$ cat src/rtl/inst_loader_pkg.sv
// Shared definitions for the instruction-memory boot loader.
// Holds the loader state encoding, the header length width, and the
// running-checksum helper used by the loader FSM.
package inst_loader_pkg;

  // Header carries a 16-bit big-endian word count.
  localparam int HDR_W = 16;

  typedef enum logic [2:0] {
    LD_LEN_HI = 3'd0,
    LD_LEN_LO = 3'd1,
    LD_DATA   = 3'd2,
    LD_CSUM   = 3'd3,
    LD_DONE   = 3'd4,
    LD_ERR    = 3'd5
  } ld_state_t;

  // Fold one stream byte into the running XOR checksum.
  function automatic logic [7:0] csum_update(input logic [7:0] acc, input logic [7:0] b);
    return acc ^ b;
  endfunction

endpackage

$ cat src/rtl/inst_loader_word_assembler.sv
// Packs four stream bytes into one 32-bit instruction word.
// Ports:
//   clk, rst_n  - clock, asynchronous active-low reset
//   clr         - synchronous clear of the shift register and byte index
//   shift_en    - accept data as the next byte of the current word
//   data        - incoming byte
//   word        - word including the byte being presented this cycle
//   word_full   - high while the 4th byte of a word is being accepted
module inst_loader_word_assembler #(
  parameter bit BIG_ENDIAN = 1'b1
) (
  input  logic        clk,
  input  logic        rst_n,
  input  logic        clr,
  input  logic        shift_en,
  input  logic [7:0]  data,
  output logic [31:0] word,
  output logic        word_full
);

  logic [31:0] sr;
  logic [1:0]  idx;

  // Combine the stored bytes with the byte on the input so the loader can
  // capture a complete word on the same edge that accepts its last byte.
  always_comb begin
    word = 32'd0;
    if (BIG_ENDIAN) begin
      word = {sr[23:0], data};
    end else begin
      word = {data, sr[31:8]};
    end
  end

  assign word_full = shift_en && (idx == 2'd3);

  // Shift register and byte index; the index wraps naturally after 4 bytes.
  always_ff @(posedge clk or negedge rst_n) begin
    if (!rst_n) begin
      sr  <= 32'd0;
      idx <= 2'd0;
    end else if (clr) begin
      sr  <= 32'd0;
      idx <= 2'd0;
    end else if (shift_en) begin
      sr  <= word;
      idx <= idx + 2'd1;
    end
  end

endmodule

$ cat src/rtl/inst_loader.sv
// Boot-time writer for the CPU instruction memory.
// Consumes a byte stream (16-bit word count, program words, XOR checksum),
// writes assembled words from address 0 and releases the CPU reset only
// after the checksum over the data bytes matches.
// Ports:
//   clk, rst_n            - clock, asynchronous active-low reset
//   in_data/in_valid/in_ready - byte stream handshake
//   start                 - re-arm pulse, honoured in DONE or ERR only
//   imem_we/addr/wdata    - instruction-memory write port (one-cycle pulses)
//   cpu_rst_n             - registered active-low CPU reset
//   done, err             - load result flags
//   words_loaded          - words written in the current load
module inst_loader
  import inst_loader_pkg::*;
#(
  parameter int ADDR_W     = 10,
  parameter bit BIG_ENDIAN = 1'b1
) (
  input  logic              clk,
  input  logic              rst_n,
  input  logic [7:0]        in_data,
  input  logic              in_valid,
  output logic              in_ready,
  input  logic              start,
  output logic              imem_we,
  output logic [ADDR_W-1:0] imem_addr,
  output logic [31:0]       imem_wdata,
  output logic              cpu_rst_n,
  output logic              done,
  output logic              err,
  output logic [ADDR_W:0]   words_loaded
);

  localparam logic [ADDR_W:0] WL_ONE = {{ADDR_W{1'b0}}, 1'b1};

  ld_state_t        state;
  logic [HDR_W-1:0] len;
  logic [7:0]       csum;
  logic             xfer;
  logic             rearm;
  logic             last_word;
  logic             word_full;
  logic [31:0]      word;
  logic [31:0]      len_next;
  logic [31:0]      cap;

  // Ready is a pure decode of the state: accept bytes until the load ends.
  always_comb begin
    in_ready = 1'b0;
    case (state)
      LD_LEN_HI, LD_LEN_LO, LD_DATA, LD_CSUM: in_ready = 1'b1;
      default:                                in_ready = 1'b0;
    endcase
  end

  assign xfer      = in_valid && in_ready;
  assign rearm     = start && ((state == LD_DONE) || (state == LD_ERR));
  assign cap       = 32'd1 << ADDR_W;
  // Full length as it will be once the low header byte is taken.
  assign len_next  = {{(32 - HDR_W){1'b0}}, len[HDR_W-1:8], in_data};
  // The word completing now is the final one of the image.
  assign last_word = (32'(words_loaded) + 32'd1) == {{(32 - HDR_W){1'b0}}, len};

  inst_loader_word_assembler #(
    .BIG_ENDIAN (BIG_ENDIAN)
  ) u_asm (
    .clk       (clk),
    .rst_n     (rst_n),
    .clr       (rearm),
    .shift_en  (xfer && (state == LD_DATA)),
    .data      (in_data),
    .word      (word),
    .word_full (word_full)
  );

  // Loader FSM with registered write port, status flags and CPU reset.
  always_ff @(posedge clk or negedge rst_n) begin
    if (!rst_n) begin
      state        <= LD_LEN_HI;
      len          <= '0;
      csum         <= 8'd0;
      imem_we      <= 1'b0;
      imem_addr    <= '0;
      imem_wdata   <= 32'd0;
      cpu_rst_n    <= 1'b0;
      done         <= 1'b0;
      err          <= 1'b0;
      words_loaded <= '0;
    end else begin
      imem_we <= 1'b0;
      case (state)
        LD_LEN_HI: begin
          if (xfer) begin
            len[HDR_W-1:8] <= in_data;
            state          <= LD_LEN_LO;
          end
        end
        LD_LEN_LO: begin
          if (xfer) begin
            len[7:0] <= in_data;
            if (len_next > cap) begin
              state <= LD_ERR;
              err   <= 1'b1;
            end else if (len_next == 32'd0) begin
              state <= LD_CSUM;
            end else begin
              state <= LD_DATA;
            end
          end
        end
        LD_DATA: begin
          if (xfer) begin
            csum <= csum_update(csum, in_data);
            if (word_full) begin
              // words_loaded doubles as the word index for the address.
              imem_we      <= 1'b1;
              imem_wdata   <= word;
              imem_addr    <= words_loaded[ADDR_W-1:0];
              words_loaded <= words_loaded + WL_ONE;
              if (last_word) begin
                state <= LD_CSUM;
              end
            end
          end
        end
        LD_CSUM: begin
          if (xfer) begin
            if (in_data == csum) begin
              state     <= LD_DONE;
              done      <= 1'b1;
              cpu_rst_n <= 1'b1;
            end else begin
              state <= LD_ERR;
              err   <= 1'b1;
            end
          end
        end
        LD_DONE, LD_ERR: begin
          if (start) begin
            state        <= LD_LEN_HI;
            len          <= '0;
            csum         <= 8'd0;
            cpu_rst_n    <= 1'b0;
            done         <= 1'b0;
            err          <= 1'b0;
            words_loaded <= '0;
          end
        end
        default: begin
          state <= LD_LEN_HI;
        end
      endcase
    end
  end

endmodule
$ cat config.mk
export PLATFORM = ihp-sg13g2
export DESIGN_NAME = inst_loader
export DESIGN_NICKNAME = d
export VERILOG_FILES = /design/src/rtl/inst_loader_pkg.sv /design/src/rtl/inst_loader_word_assembler.sv /design/src/rtl/inst_loader.sv
export SDC_FILE = /design/constraint.sdc
export NUM_CORES = 1
export LEC_CHECK = 0
export ABC_AREA = 0
export BUFFER_PORTS_ARGS = -buffer_cell sg13g2_buf_2
export CORE_MARGIN = 22
export CORE_UTILIZATION = 52
export DETAILED_ROUTE_END_ITERATION = 12
export GPL_TIMING_DRIVEN = 1
export PLACE_DENSITY = 0.9
export SYNTH_ARGS = -nofsm -noshare
export SYNTH_HDL_FRONTEND = slang
export SYNTH_SLANG_ARGS = --single-unit
export TNS_END_PERCENT = 5
$ cat constraint.sdc
create_clock -name clk -period 1.5 [get_ports clk]
set_input_delay 0.3 -clock clk [delete_from_list [all_inputs] [get_ports clk]]
set_output_delay 0.3 -clock clk [all_outputs]
set_load 0.05 [all_outputs]
# [Word-level counts from Yosys, hierarchy flattened]
# Cells that the tools add are included.
[op_classes] n_reduce_logical=23 n_bitwise=1 n_eq_ne=18 n_lt_le_gt_ge=1 n_mux=39 n_addsub=3
[ops] operator="24-bit 2-to-1 mux" count=2
[ops] operator="8-bit case mux with 2 select lines" count=3
[ops] operator="11-bit 2-to-1 mux" count=3
[ops] operator="32-bit logical NOT" count=1
[ops] operator="3-bit 2-to-1 mux" count=8
[ops] operator="8-bit 2-to-1 mux" count=3
[ops] operator="11-bit case mux with 2 select lines" count=1
[ops] operator="2-bit != test (second input constant)" count=9
[ops] operator="12-bit by 16-bit equality test with 1-bit output" count=1
[ops] operator="16-bit by 11-bit > comparator with 1-bit output (second input constant)" count=1
[ops] operator="16-bit 2-to-1 mux" count=1
[ops] operator="3-bit case mux with 5 select lines" count=1
[ops] operator="1-bit 2-to-1 mux" count=13
[ops] operator="11-bit by 1-bit adder with 12-bit output (second input constant)" count=1
[ops] operator="3-bit AND reduction" count=4
[ops] operator="11-bit by 1-bit adder with 11-bit output (second input constant)" count=1
[ops] operator="2-bit nonzero test" count=5
[ops] operator="8-bit equality test" count=1
[ops] operator="4-bit AND reduction" count=2
[ops] operator="8-bit bitwise XOR" count=1
[ops] operator="7-bit AND reduction" count=1
[ops] operator="3-bit by 2-bit equality test with 1-bit output (second input constant)" count=2
[ops] operator="3-bit equality test (second input constant)" count=2
[ops] operator="6-bit AND reduction" count=1
[ops] operator="13 further kinds" count=17
[totals] ff_bits=109 inputBits=12 output_inout_bits=58 wordCells=97

# [Logic depth before layout (Yosys ltp)]
# Gate-level depths: netlist (run 1).
[depth] depth_word=9 mapped_depth=11 mapped_depth_nobuf=7

# [Hierarchy]
# Synthesis (run 1) repeated with hierarchy kept, for this count alone.
[hier_totals] cells_unflattened=504 hier_area_um2=9607.1
[by_module_without_submodules] mod="inst_loader" area_per_inst_um2=7183.1 seq_area_each_um2=4066.1 cells_each=382 n_inst=1
[by_module_without_submodules] mod="inst_loader_word_assembler" area_per_inst_um2=2424.0 seq_area_each_um2=1273.7 cells_each=122 n_inst=1

# [Worst setup path after synthesis (run 1)]
# OpenSTA, ideal clock, no wires.
[synth_path] kind="reg-to-reg" startpoint="reg words_loaded[0]" endpoint="reg state[0]" synth_period_minus_slack_ns=1.634 path_stages_with_launch=10 required_time_ns=1.362 n_path_buf=3 path_slack_ns=-0.134 t_arrival_ns=1.496 setup_ns=0.138 cell_sequence="dfrbpq_1 buf_16 and4_1 buf_8 and4_2 buf_4 mux2_2 a21oi_2 nand4_1 a221oi_1"
[synth_between] elab_chain_cells=4
[synth_rtl] item="start: declaration" line_no="inst_loader.sv:31" text="output logic [ADDR_W:0] words_loaded"
[synth_rtl] item="start signal: assignment" line_no="inst_loader.sv:119" text="words_loaded <= words_loaded + WL_ONE;"
[synth_rtl] item="11-bit by 1-bit adder with 12-bit output" line_no="inst_loader.sv:62" text="assign last_word = (32'(words_loaded) + 32'd1) == {{(32 - HDR_W){1'b0}}, len};"
[synth_rtl] item="12-bit by 16-bit equality test with 1-bit output" line_no="inst_loader.sv:62"
[synth_rtl] item="2-bit != test (no source line)"
[synth_rtl] item="7-bit AND reduction (no source line)"
[synth_rtl] item="end signal: assignment" line_no="inst_loader.sv:79" text="state <= LD_LEN_HI;"
[synth_rtl] item="end signal: assignment" line_no="inst_loader.sv:95" text="state <= LD_LEN_LO;"
[synth_rtl] item="end signal: assignment" line_no="inst_loader.sv:102" text="state <= LD_ERR;"
[synth_rtl] item="end: declaration" line_no="inst_loader.sv:36" text="ld_state_t state;"
# Every way passes these cells.
# A chain may end at the register's enable or synchronous reset.

# [Worst setup path in the final report (run 1)]
[layout_path] startpoint="reg state[0]" endpoint="reg imem_wdata[12]"
[layout_between] elab_chain_cells=7 elab_cells_between_ends=10 cone_classes="eq/ne (3); mux (1); reduce/logical (6)"
[layout_rtl] item="3-bit by 2-bit equality test with 1-bit output, or another cell as far along" line_no="inst_loader.sv:50, inst_loader.sv:70, inst_loader.sv:91"
[layout_rtl] item="4-bit OR reduction" line_no="inst_loader.sv:50" text="case (state)"
[layout_rtl] item="1-bit 2-to-1 mux" line_no="inst_loader.sv:50"
[layout_rtl] item="1-bit logical AND" line_no="inst_loader.sv:56" text="assign xfer = in_valid && in_ready;"
[layout_rtl] item="1-bit logical AND" line_no="inst_loader.sv:70" text=".shift_en (xfer && (state == LD_DATA)),"
[layout_rtl] item="1-bit logical AND" line_no="inst_loader_word_assembler.sv:35" text="assign word_full = shift_en && (idx == 2'd3);"
[layout_rtl] item="3-bit AND reduction (no source line) *"
[layout_rtl] item="end signal: assignment" line_no="inst_loader.sv:117" text="imem_wdata <= word;"
[layout_rtl] item="end: declaration" line_no="inst_loader.sv:27" text="output logic [31:0] imem_wdata,"
# Every way passes the cells marked *; elsewhere a longest branch is shown, timed or not.

==> impl_metrics.py, run 1 <==
metrics = {
    "outcome": {
        "violations_in_the_final_reports": "max-fanout violations",
        "status": "finished with violations",
    },
    "yosys": {
        "cell_types_with_the_largest_area_share_after_synthesis": "dfrbpq_1 56%, o21ai_1 8.2%, mux2_1 5.3%, nand2_1 5.0%, nand3_1 3.6%",
        "synth_largest_area_cell": "dfrbpq_1",
        "synth-compound-area-share": 0.108,
        "synth-xor-area-share": 0.0228,
        "main_combinational_cell_family_by_area_after_synthesis": "simple AND/OR/NAND/NOR gates",
        "synth.mux.area_fraction": 0.0575,
        "yosys.area_share.simple": 0.169,
        "synthesis.area_mm2": 0.00953,
        "syn_inst": 529,
        "ys_seq_area_frac": 0.560,
        "post-synth-top-area-fraction": 0.560,
        "syn-num-nets": 541,
        "synthDistinctLibCells": 35,
        "ys_ff_latch": 109,
        "post_synthesis_area_per_instance_um2": 18.0,
        "synthesis.yosys.warnings": 1,
    },
    "power": {
        "ir_worst_vdd_v": 0.00629,
        "static-leakage-power_nw": 518,
        "power.density_cell_area_mw_per_mm2": 696,
        "design_power_total_w": 0.00730,
    },
    "global_route": {
        "grt_pass1_vias": 4146,
        "grt_start_max_net_pins": 17,
        "grt_util_all_layers": 0.0741,
        "globalRouteOverflowTotal": 0,
        "first_pass_grt_wire_length_um": 27200,
        "antenna_found_initial": 0,
    },
    "place": {
        "io_buffer_count": 69,
        "gp_routability_congestion": 0.537,
        "detailed_place_hpwl_um": 13700,
        "preCtsSetupSlack_ns": 0.0185,
    },
    "detailed_routing": {
        "detailroute.via_count": 4003,
        "ant_nets": 0,
        "detailedRoute.firstPassIterationCount": 4,
        "drt-vias-per-instance": 6.25,
        "detailroute.wirelength.metal3_um": 7760,
        "wl_per_instance_um": 27.0,
        "postRouteWirelength_um": 17300,
        "metal4RoutedLength_um": 607,
        "drt-initial-drc-count": 273,
        "route.detailed.drc": 0,
        "metal2Wirelength_um": 8890,
    },
    "cts": {
        "root_buffer": "buf_4",
        "cts.repair_timing.setup_buffer_count": 0,
        "clk_transition_reported_paths_ns": 0.04,
        "max-clock-path-buffers": 2,
        "cts_tree": "built",
        "cts-htree-levels": 4,
        "cts.sinks": 109,
        "cts-buffers-inserted": 17,
        "clock_latency_on_the_worst_skew_pair_ns": 0.34,
    },
    "timing": {
        "fmax_mhz": 703,
        "worst_clock_skew_ns": 0.00579,
        "max_fanout_violation_count": 1,
        "finalSetupTns_ns": 0,
        "worst_slew_pin_slew_ns": 0.309,
        "hold_worst_slack_ns": 0.181,
        "min_period_ns": 1.42,
        "max_slew_margin": 0.877,
        "min_period_over_period": 0.948,
        "unrepaired_setup_endpoints_after_global_routing": "false",
        "final-setup-viol-count": 0,
        "maxSlewViolCount": 0,
        "final_hold_viol_count": 0,
        "setup_ws_ns": 0.0781,
    },
    "worst_setup_path": {
        "wp_data_required_ns": 1.71,
        "crit_type": "flip-flop to flip-flop",
        "critPathLaunchType": "flip-flop",
        "timing.rr.end": "imem_wdata[12]$_DFFE_PN0P_",
        "r2r_start": "state[0]$_DFFE_PN0P_",
        "register_to_register_path_depth": 8,
        "crit_arrival_ns": 1.63,
        "worst_path_max_fanout": 8,
        "endpoint_kind": "flip-flop",
        "r2r_slack_ns": 0.08,
    },
    "hold_path": {
        "holdPathStages": 3,
        "timing.hold.worst_endpoint": "done$_DFFE_PN0P_",
        "worstHoldPathType": "input pin to flip-flop",
        "worstHoldStart": "in_valid",
    },
    "die": {
        "coreArea_mm2": 0.0178,
        "chip_height_um": 179,
        "die_w_um": 179,
        "fp-row-count": 35,
        "tapCellCount": 0,
        "die-area_mm2": 0.0322,
        "start_util": 0.534,
        "ios": 70,
    },
    "layout": {
        "drive_gt1_frac": 0.161,
        "mostFrequentLayoutCells": "105 x dfrbpq_1, 86 x o21ai_1, 75 x buf_2",
        "num_antenna_cells": 0,
        "fill_cells": 935,
        "area_growth_pct": 9.95,
        "layout_commonest_cell": "dfrbpq_1",
        "fin_util": 0.587,
        "nets_final": 651,
    },
    "run": {
        "maxCapViolCount": 0,
    },
}
logic make-up (layout without fill, tap and decap cells):
family,Yosys count,in the layout
simple gates,185,185
buf+inv,81,192
xor+xnor,15,15
compound gates,109,109
flops,109,109
mux,30,30
state kept, by name, summed over array words and instances (netlist names), 2 cells and up:
register / count
u_asm.idx: 2
imem_addr: 10
len: 16
u_asm.sr: 24
words_loaded: 11
state: 3
csum: 8
imem_wdata: 32
worst max-delay path, cell delays in order (launching register included):
cell	delay (ns)
dfrbpq_1	0.23
nor2_2	0.08
and3_1	0.16
nand3_1	0.19
buf_2	0.17
buf_1	0.14
buf_1	0.17
nand2_1	0.08
o21ai_1	0.06
timing repair:
item	4_1_cts	5_1_grt
setup endpoints to repair	0	6
gates resized for setup	0	1
hold buffers	0	0
how the worst max path moves through the flow:
stage                                             to                   startpoint  slack [ns]  depth (start not counted)
after global routing      imem_wdata[12]$_DFFE_PN0P_         state[0]$_DFFE_PN0P_       0.001                          8
after detailed placement  imem_wdata[12]$_DFFE_PN0P_                     in_valid        0.02                          8
after CTS                 imem_wdata[12]$_DFFE_PN0P_         state[0]$_DFFE_PN0P_        0.07                          8
after global placement     imem_wdata[8]$_DFFE_PN0P_                     in_valid        0.13                          8
final                     imem_wdata[12]$_DFFE_PN0P_         state[0]$_DFFE_PN0P_        0.08                          8
after floorplan                 state[0]$_DFFE_PN0P_  words_loaded[3]$_DFFE_PN0P_       0.003                          9
layer usage:
layer   track usage  part of all wire  vias up
Metal5            0            0.0019        -
Metal4     0.000431             0.035        2
Metal3        0.114              0.45      105
Metal2        0.191              0.51     1812
Metal1            -                 -     2084
cells in the mapped netlist:
| library cell | number |
|---|---|
| nand3_1 | 38 |
| a22oi_1 | 1 |
| xnor2_1 | 13 |
| or4_1 | 1 |
| nand4_1 | 6 |
| a221oi_1 | 3 |
| nor4_1 | 7 |
| mux2_1 | 28 |
| nor2_2 | 1 |
| buf_16 | 2 |
| nor3_2 | 1 |
| and3_1 | 3 |
| nand3b_1 | 5 |
| mux2_2 | 2 |
| buf_4 | 6 |
| nand2b_1 | 8 |
| nor3_1 | 3 |
| buf_8 | 8 |
| dfrbpq_1 | 109 |
| o21ai_1 | 86 |
| a21oi_1 | 14 |
| buf_1 | 25 |
| nor2_1 | 25 |
| a21o_1 | 4 |
| and4_1 | 2 |
| or2_1 | 1 |
| a21oi_2 | 1 |
| nor2b_1 | 8 |
| nor4_2 | 1 |
| and2_1 | 8 |
| and4_2 | 1 |
| xor2_1 | 2 |
| nand2_1 | 66 |
| buf_2 | 7 |
| inv_1 | 33 |
final cells by class:
cell class	instances	area, um2	share of cell area
timing repair buffer	139	1140	0.109
inverter	33	180	0.0171
clock inverter	3	16.3	0.00156
sequential	109	5350	0.510
multi-input combinational	339	3400	0.325
clock buffer	17	392	0.0374
power by group:
group	internal, W	switching [W]
Combinational	0.000464	0.000750
Clock	0.000811	0.000666
Sequential	0.00442	0.000190
Total	0.00569	0.00161
through the flow:
stage          std cells  instance area [um2]
2_1_floorplan        529                 9540
3_3_place_gp         620                10100
3_5_place_dp         620                10100
4_1_cts              640                10500
5_1_grt              640                10500
6_report             640                10500
No activity file was read; power rests on OpenSTA's default activity.
==> run 2, diff against run 1 <==
--- a/config.mk
+++ b/config.mk
@@ -12,6 +12,7 @@
 export DETAILED_ROUTE_END_ITERATION = 12
 export GPL_TIMING_DRIVEN = 1
 export PLACE_DENSITY = 0.9
+export SETUP_SLACK_MARGIN = 0.2
 export SYNTH_ARGS = -nofsm -noshare
 export SYNTH_HDL_FRONTEND = slang
 export SYNTH_SLANG_ARGS = --single-unit
==> constraint.sdc (replaced) <==
create_clock -name clk -period 1.5 [get_ports clk]
set_input_delay 0.3 -clock clk [delete_from_list [all_inputs] [get_ports clk]]
set_output_delay 0.3 -clock clk [all_outputs]
set_load 0.01 [all_outputs]
==> impl_metrics.py, run 2 (synthesis gave the netlist of run 1 again) <==
metrics = {
    "cts": {
        "postCtsHoldBufs": 0,
        "cts-buffers-inserted": 17,
        "cts-htree-levels": 4,
        "cts.sinks": 109,
        "clk_transition_reported_paths_ns": 0.04,
        "clock_latency_on_the_worst_skew_pair_ns": 0.34,
        "max-clock-path-buffers": 2,
        "cts_tree": "built",
        "root_buffer": "buf_4",
    },
    "layout": {
        "layout.cells.non_filler": 667,
        "area_growth_pct": 12.4,
        "layout_commonest_cell": "dfrbpq_1",
        "num_antenna_cells": 0,
        "reg.largest.list": "imem_wdata (32), u_asm.sr (24), len (16)",
        "final-seq-area_mm2": 0.00535,
        "multiInputGateArea_mm2": 0.00341,
        "nets_final": 667,
        "mostFrequentLayoutCells": "105 x dfrbpq_1, 86 x o21ai_1, 85 x buf_1",
        "drive_gt1_frac": 0.166,
        "largest_register_ffs": 32,
        "fin_util": 0.601,
        "registers.top_by_ff_count": "imem_wdata",
        "fill_cells": 881,
    },
    "worst_setup_path": {
        "crit_slowest_cell": "dfrbpq_2",
        "endpoint_kind": "flip-flop",
        "r2r_slack_ns": 0.12,
        "crit_type": "flip-flop to flip-flop",
        "crit_path_cell_trace": "and4_2 > and4_2 > mux2_1 > a21oi_2 > nand4_1 > a221oi_1",
        "wp_data_required_ns": 1.70,
        "worst_path_largest_cell_delay_ns": 0.22,
        "register_to_register_path_depth": 6,
        "crit_arrival_ns": 1.59,
        "worst_path_max_fanout": 6,
        "crit_path_frequent_cell": "and4_2",
        "critPathLaunchType": "flip-flop",
    },
    "die": {
        "die-area_mm2": 0.0322,
        "coreArea_mm2": 0.0178,
        "start_util": 0.534,
        "ios": 70,
        "die_w_um": 179,
        "tapCellCount": 0,
        "chip_height_um": 179,
        "fp-row-count": 35,
    },
    "timing": {
        "worst_clock_skew_ns": 0.00583,
        "worst_slew_pin_slew_ns": 0.421,
        "setup_ws_ns": 0.115,
        "final_hold_viol_count": 0,
        "unrepaired_setup_endpoints_after_global_routing": "true",
        "final-setup-viol-count": 0,
        "maxSlewViolCount": 0,
        "hold_worst_slack_ns": 0.186,
        "fmax_mhz": 722,
        "min_period_ns": 1.38,
        "max_slew_margin": 0.832,
        "max_fanout_violation_count": 1,
        "finalSetupTns_ns": 0,
        "min_period_over_period": 0.923,
    },
    "global_route": {
        "grt_util_all_layers": 0.0777,
        "grt_start_max_net_pins": 17,
        "globalRouteOverflowTotal": 0,
        "antenna_found_initial": 0,
        "first_pass_grt_wire_length_um": 28200,
        "grt_pass1_vias": 4232,
    },
    "place": {
        "preCtsSetupSlack_ns": 0.0171,
        "gp_routability_congestion": 0.534,
        "io_buffer_count": 69,
        "detailed_place_hpwl_um": 14000,
        "numPlacedInstances": 622,
    },
    "power": {
        "power.density_cell_area_mw_per_mm2": 695,
        "ir_worst_vdd_v": 0.0116,
        "static-leakage-power_nw": 515,
    },
    "detailed_routing": {
        "detailroute.via_count": 4353,
        "route.detailed.drc": 0,
        "wl_per_instance_um": 27.8,
        "drt-vias-per-instance": 6.53,
        "postRouteWirelength_um": 18500,
        "ant_nets": 0,
        "detailedRoute.firstPassIterationCount": 5,
        "drt-initial-drc-count": 383,
    },
    "run": {
        "maxCapViolCount": 0,
    },
    "hold_path": {
        "holdPathStages": 3,
        "worstHoldPathType": "input pin to flip-flop",
    },
    "outcome": {
        "violations_in_the_final_reports": "max-fanout violations",
        "status": "finished with violations",
    },
}
-- run 2: cell count changes in the layout (fill, tap and decap cells not counted) --
cell    delta
buf_1     +21
buf_2      +3
buf_4      +2
and2_1     -1
and2_2     +1
and4_1     -1
and4_2     +1
buf_8      +1
-- run 2: critical path, delay by kind of cell, from the launching register on --
family | cells | cell delay [ns]
AOI/OAI and AO/OA | 2 | 0.25
muxes | 1 | 0.20
and+or+nand+nor | 3 | 0.59
DFF | 1 | 0.22
-- run 2: what timing repair did --
item	4_1_cts	5_1_grt
gates resized for setup	3	9
pin swaps	1	3
setup buffers	5	9
cloned	0	0
setup endpoints to repair	39	81
-- run 2: per-layer routing --
layer / global-route usage / routed length [um] / up-vias
Metal2: 0.201 / 9360 / 2026
Metal1: - / - / 2127
Metal4: 0.00187 / 1090 / 4
Metal3: 0.118 / 8050 / 196
Metal5: 0 / 29 / -
-- run 2: final timing paths --
| path | endpoint | from |
|---|---|---|
| max reg2reg | state[0]$_DFFE_PN0P_ | words_loaded[3]$_DFFE_PN0P_ |
| min in group asynchronous | u_asm.sr[11]$_DFFE_PN0P_ | rst_n |
| min | done$_DFFE_PN0P_ | in_valid |
| max in group asynchronous | u_asm.sr[20]$_DFFE_PN0P_ | rst_n |
| min reg2reg | imem_wdata[19]$_DFFE_PN0P_ | imem_wdata[19]$_DFFE_PN0P_ |
| max | state[0]$_DFFE_PN0P_ | words_loaded[3]$_DFFE_PN0P_ |
-- run 2: where the power goes --
part	total, W	internal [W]	switching [W]
Combinational	0.00124	0.000520	0.000723
Clock	0.00159	0.000894	0.000699
Sequential	0.00461	0.00442	0.000197
-- run 2: cell type report --
cell class | instances | area share
clock buffer | 28 | 0.0440
clock inverter | 3 | 0.00152
multi-input combinational | 339 | 0.318
timing repair buffer | 155 | 0.121
sequential | 109 | 0.499
inverter | 33 | 0.0168
-- run 2: metrics by stage --
step	cell area (um2)	power [W]
detailed placement	10100	0.00577
global placement	10100	0.00568
floorplan	9550	0.00548
finish	10700	0.00745
global route	10700	0.00770
CTS	10600	0.00736
==> run 3, diff against run 2 <==
--- a/config.mk
+++ b/config.mk
@@ -5,15 +5,15 @@
 export SDC_FILE = /design/constraint.sdc
 export NUM_CORES = 1
 export LEC_CHECK = 0
-export ABC_AREA = 0
+export ABC_AREA = 1
 export BUFFER_PORTS_ARGS = -buffer_cell sg13g2_buf_2
 export CORE_MARGIN = 22
-export CORE_UTILIZATION = 52
+export CORE_UTILIZATION = 51
 export DETAILED_ROUTE_END_ITERATION = 12
 export GPL_TIMING_DRIVEN = 1
-export PLACE_DENSITY = 0.9
+export PLACE_DENSITY = 0.89
 export SETUP_SLACK_MARGIN = 0.2
 export SYNTH_ARGS = -nofsm -noshare
 export SYNTH_HDL_FRONTEND = slang
 export SYNTH_SLANG_ARGS = --single-unit
-export TNS_END_PERCENT = 5
+export TNS_END_PERCENT = 20
==> impl_metrics.py, run 3 <==
metrics = {
    "die": {
        "coreArea_mm2": 0.0167,
        "tapCellCount": 0,
        "fp-row-count": 34,
        "chip_height_um": 174,
        "start_util": 0.518,
        "ios": 70,
        "die-area_mm2": 0.0303,
        "die_w_um": 174,
    },
    "worst_setup_path": {
        "worst_path_max_fanout": 4,
        "crit_arrival_ns": 1.76,
        "critical_path_buf_inv_count": 1,
        "wp_data_required_ns": 1.72,
        "crit_path_cell_trace": "nand2_2 > nor3_2 > nand3_1 > nor3_2 > nand3_1 > buf_4 > xnor2_1 > nor2_1 > nor2_1 > nand2_2 > nand2_2 > nand3_1 > nand2b_1",
        "timing.rr.end": "state[2]$_DFFE_PN0P_",
        "register_to_register_path_depth": 13,
        "critPathLaunchType": "flip-flop",
        "endpoint_kind": "flip-flop",
        "r2r_start": "words_loaded[0]$_DFFE_PN0P_",
        "crit_type": "flip-flop to flip-flop",
        "worst_path_largest_cell_delay_ns": 0.19,
        "crit_family": "simple AND/OR/NAND/NOR gates",
        "r2r_slack_ns": -0.04,
        "crit_slowest_cell": "dfrbpq_2",
    },
    "global_route": {
        "antenna_found_initial": 0,
        "grt_start_max_net_pins": 17,
        "grt_util_all_layers": 0.0748,
        "first_pass_grt_wire_length_um": 26000,
        "grt_pass1_vias": 3933,
        "globalRouteOverflowTotal": 0,
    },
    "yosys": {
        "syn-num-nets": 499,
        "synth_largest_area_cell": "dfrbpq_1",
        "ys_dominant_reg_cell": "dfrbpq_1",
        "cell_types_with_the_largest_area_share_after_synthesis": "dfrbpq_1 62%, o21ai_1 6.4%, nand2_1 5.9%, inv_1 4.0%, nor2_1 3.5%",
        "post-synth-top-area-fraction": 0.619,
        "synthDistinctLibCells": 22,
        "syn_inst": 487,
        "synth_top_cells_by_count": "109 x dfrbpq_1, 70 x nand2_1, 64 x inv_1",
        "synthesis.area_mm2": 0.00863,
        "post_synthesis_area_per_instance_um2": 17.7,
        "ys_seq_area_frac": 0.619,
        "post-synth-top-count-cell": "dfrbpq_1",
        "ys_ff_latch": 109,
        "synthesis.yosys.warnings": 1,
    },
    "cts": {
        "clock_latency_on_the_worst_skew_pair_ns": 0.34,
        "cts-buffers-inserted": 17,
        "max-clock-path-buffers": 2,
        "root_buffer": "buf_4",
        "clk_transition_reported_paths_ns": 0.04,
        "cts_tree": "built",
        "cts.sinks": 109,
        "cts-htree-levels": 4,
    },
    "detailed_routing": {
        "postRouteWirelength_um": 17000,
        "ant_nets": 0,
        "route.detailed.drc": 0,
        "detailedRoute.firstPassIterationCount": 4,
        "wl_per_instance_um": 25.9,
        "drt-initial-drc-count": 179,
        "drt-vias-per-instance": 5.97,
        "detailroute.via_count": 3911,
    },
    "timing": {
        "max_fanout_violation_count": 1,
        "max_slew_margin": 0.901,
        "worst_slew_pin_slew_ns": 0.248,
        "final-setup-viol-count": 3,
        "worst_clock_skew_ns": 0.00346,
        "min_period_ns": 1.54,
        "min_period_over_period": 1.02,
        "finalSetupTns_ns": -0.0686,
        "maxSlewViolCount": 0,
        "setup_ws_ns": -0.0355,
        "final_hold_viol_count": 0,
        "fmax_mhz": 651,
        "unrepaired_setup_endpoints_after_global_routing": "true",
    },
    "layout": {
        "drive_gt1_frac": 0.209,
        "final_cell_area_mm2": 0.0104,
        "mostFrequentLayoutCells": "107 x dfrbpq_1, 90 x buf_2, 66 x nand2_1, 66 x buf_1, 64 x inv_1",
        "area_growth_pct": 20.4,
        "num_antenna_cells": 0,
        "largest_register_ffs": 32,
        "nets_final": 654,
        "reg.largest.list": "imem_wdata (32), u_asm.sr (24), len (16)",
        "registers.top_by_ff_count": "imem_wdata",
        "layout_commonest_cell": "dfrbpq_1",
    },
    "power": {
        "static-leakage-power_nw": 460,
        "design_power_total_w": 0.00758,
        "power.density_cell_area_mw_per_mm2": 729,
        "ir_worst_vdd_v": 0.00828,
    },
    "hold_path": {
        "worstHoldStart": "in_data[4]",
        "worstHoldPathType": "input pin to flip-flop",
        "holdPathStages": 3,
        "timing.hold.worst_endpoint": "len[12]$_DFFE_PN0P_",
    },
    "place": {
        "detailed_place_hpwl_um": 12800,
        "io_buffer_count": 69,
        "place_area_mm2": 0.00962,
        "gp_routability_congestion": 0.548,
    },
    "outcome": {
        "status": "finished with violations",
        "violations_in_the_final_reports": "max-fanout violations, negative setup slack",
    },
    "run": {
        "maxCapViolCount": 0,
    },
}
run 3: where the power goes:
part	internal, W	total, W	switching [W]
Clock	0.000901	0.00159	0.000694
Combinational	0.000475	0.00125	0.000772
Sequential	0.00457	0.00474	0.000165
run 3: layout make-up:
type	count	area, um2
Clock buffer	29	479
Clock inverter	3	16.3
Fill cell	807	6270
Inverter	64	354
Multi-Input combinational cell	296	2840
Sequential cell	109	5340
Timing Repair Buffer	154	1350
run 3: cell families after synthesis:
logic type / count (synthesis) / share of synthesized area
AO/OA/AOI/OAI: 93 / 0.0987
XOR/XNOR: 23 / 0.0387
flip-flops: 109 / 0.619
multiplexers: 16 / 0.0337
buffers and inverters: 82 / 0.0555
AND/OR/NAND/NOR: 164 / 0.154
run 3: per-stage QoR:
step                      hold slack [ns]  setup slack [ns]  instances   util
after global routing                0.169            -0.115        655  0.624
after global placement              0.278            0.0673        604  0.578
after detailed placement            0.282           0.00346        604  0.578
after CTS                           0.163            0.0722        648  0.615
final                               0.175           -0.0355        655  0.624
after floorplan                     0.268            0.0366        487      -
run 3: what timing repair did:
action | 4_1_cts | 5_1_grt
setup buffers | 12 | 7
setup endpoints to repair | 57 | 84
resized for setup | 16 | 28
pin swaps | 11 | 3
hold buffers | 0 | 0
run 3: worst min-delay path: stages:
cell and delay, ns:
buf_2 0.09, nand3_1 0.05, o21ai_1 0.04
run 3: worst max-delay path by stage:
stage	slack, ns	startpoint	end	depth (start not counted)
2_1_floorplan	0.04	words_loaded[0]$_DFFE_PN0P_	state[0]$_DFFE_PN0P_	13
3_3_place_gp	0.07	words_loaded[1]$_DFFE_PN0P_	state[0]$_DFFE_PN0P_	13
3_5_place_dp	0.003	words_loaded[0]$_DFFE_PN0P_	state[2]$_DFFE_PN0P_	12
4_1_cts	0.07	words_loaded[0]$_DFFE_PN0P_	state[0]$_DFFE_PN0P_	13
5_1_grt	-0.12	words_loaded[0]$_DFFE_PN0P_	state[2]$_DFFE_PN0P_	14
6_report	-0.04	words_loaded[0]$_DFFE_PN0P_	state[2]$_DFFE_PN0P_	13
run 3: routing by layer:
layer,GRT usage,vias to the layer above,wire length [um],part of all wire
Metal5,0,-,0,0
Metal4,0.000746,0,675,0.040
Metal3,0.115,118,7360,0.43
Metal2,0.193,1800,8940,0.53
Metal1,-,1993,-,-
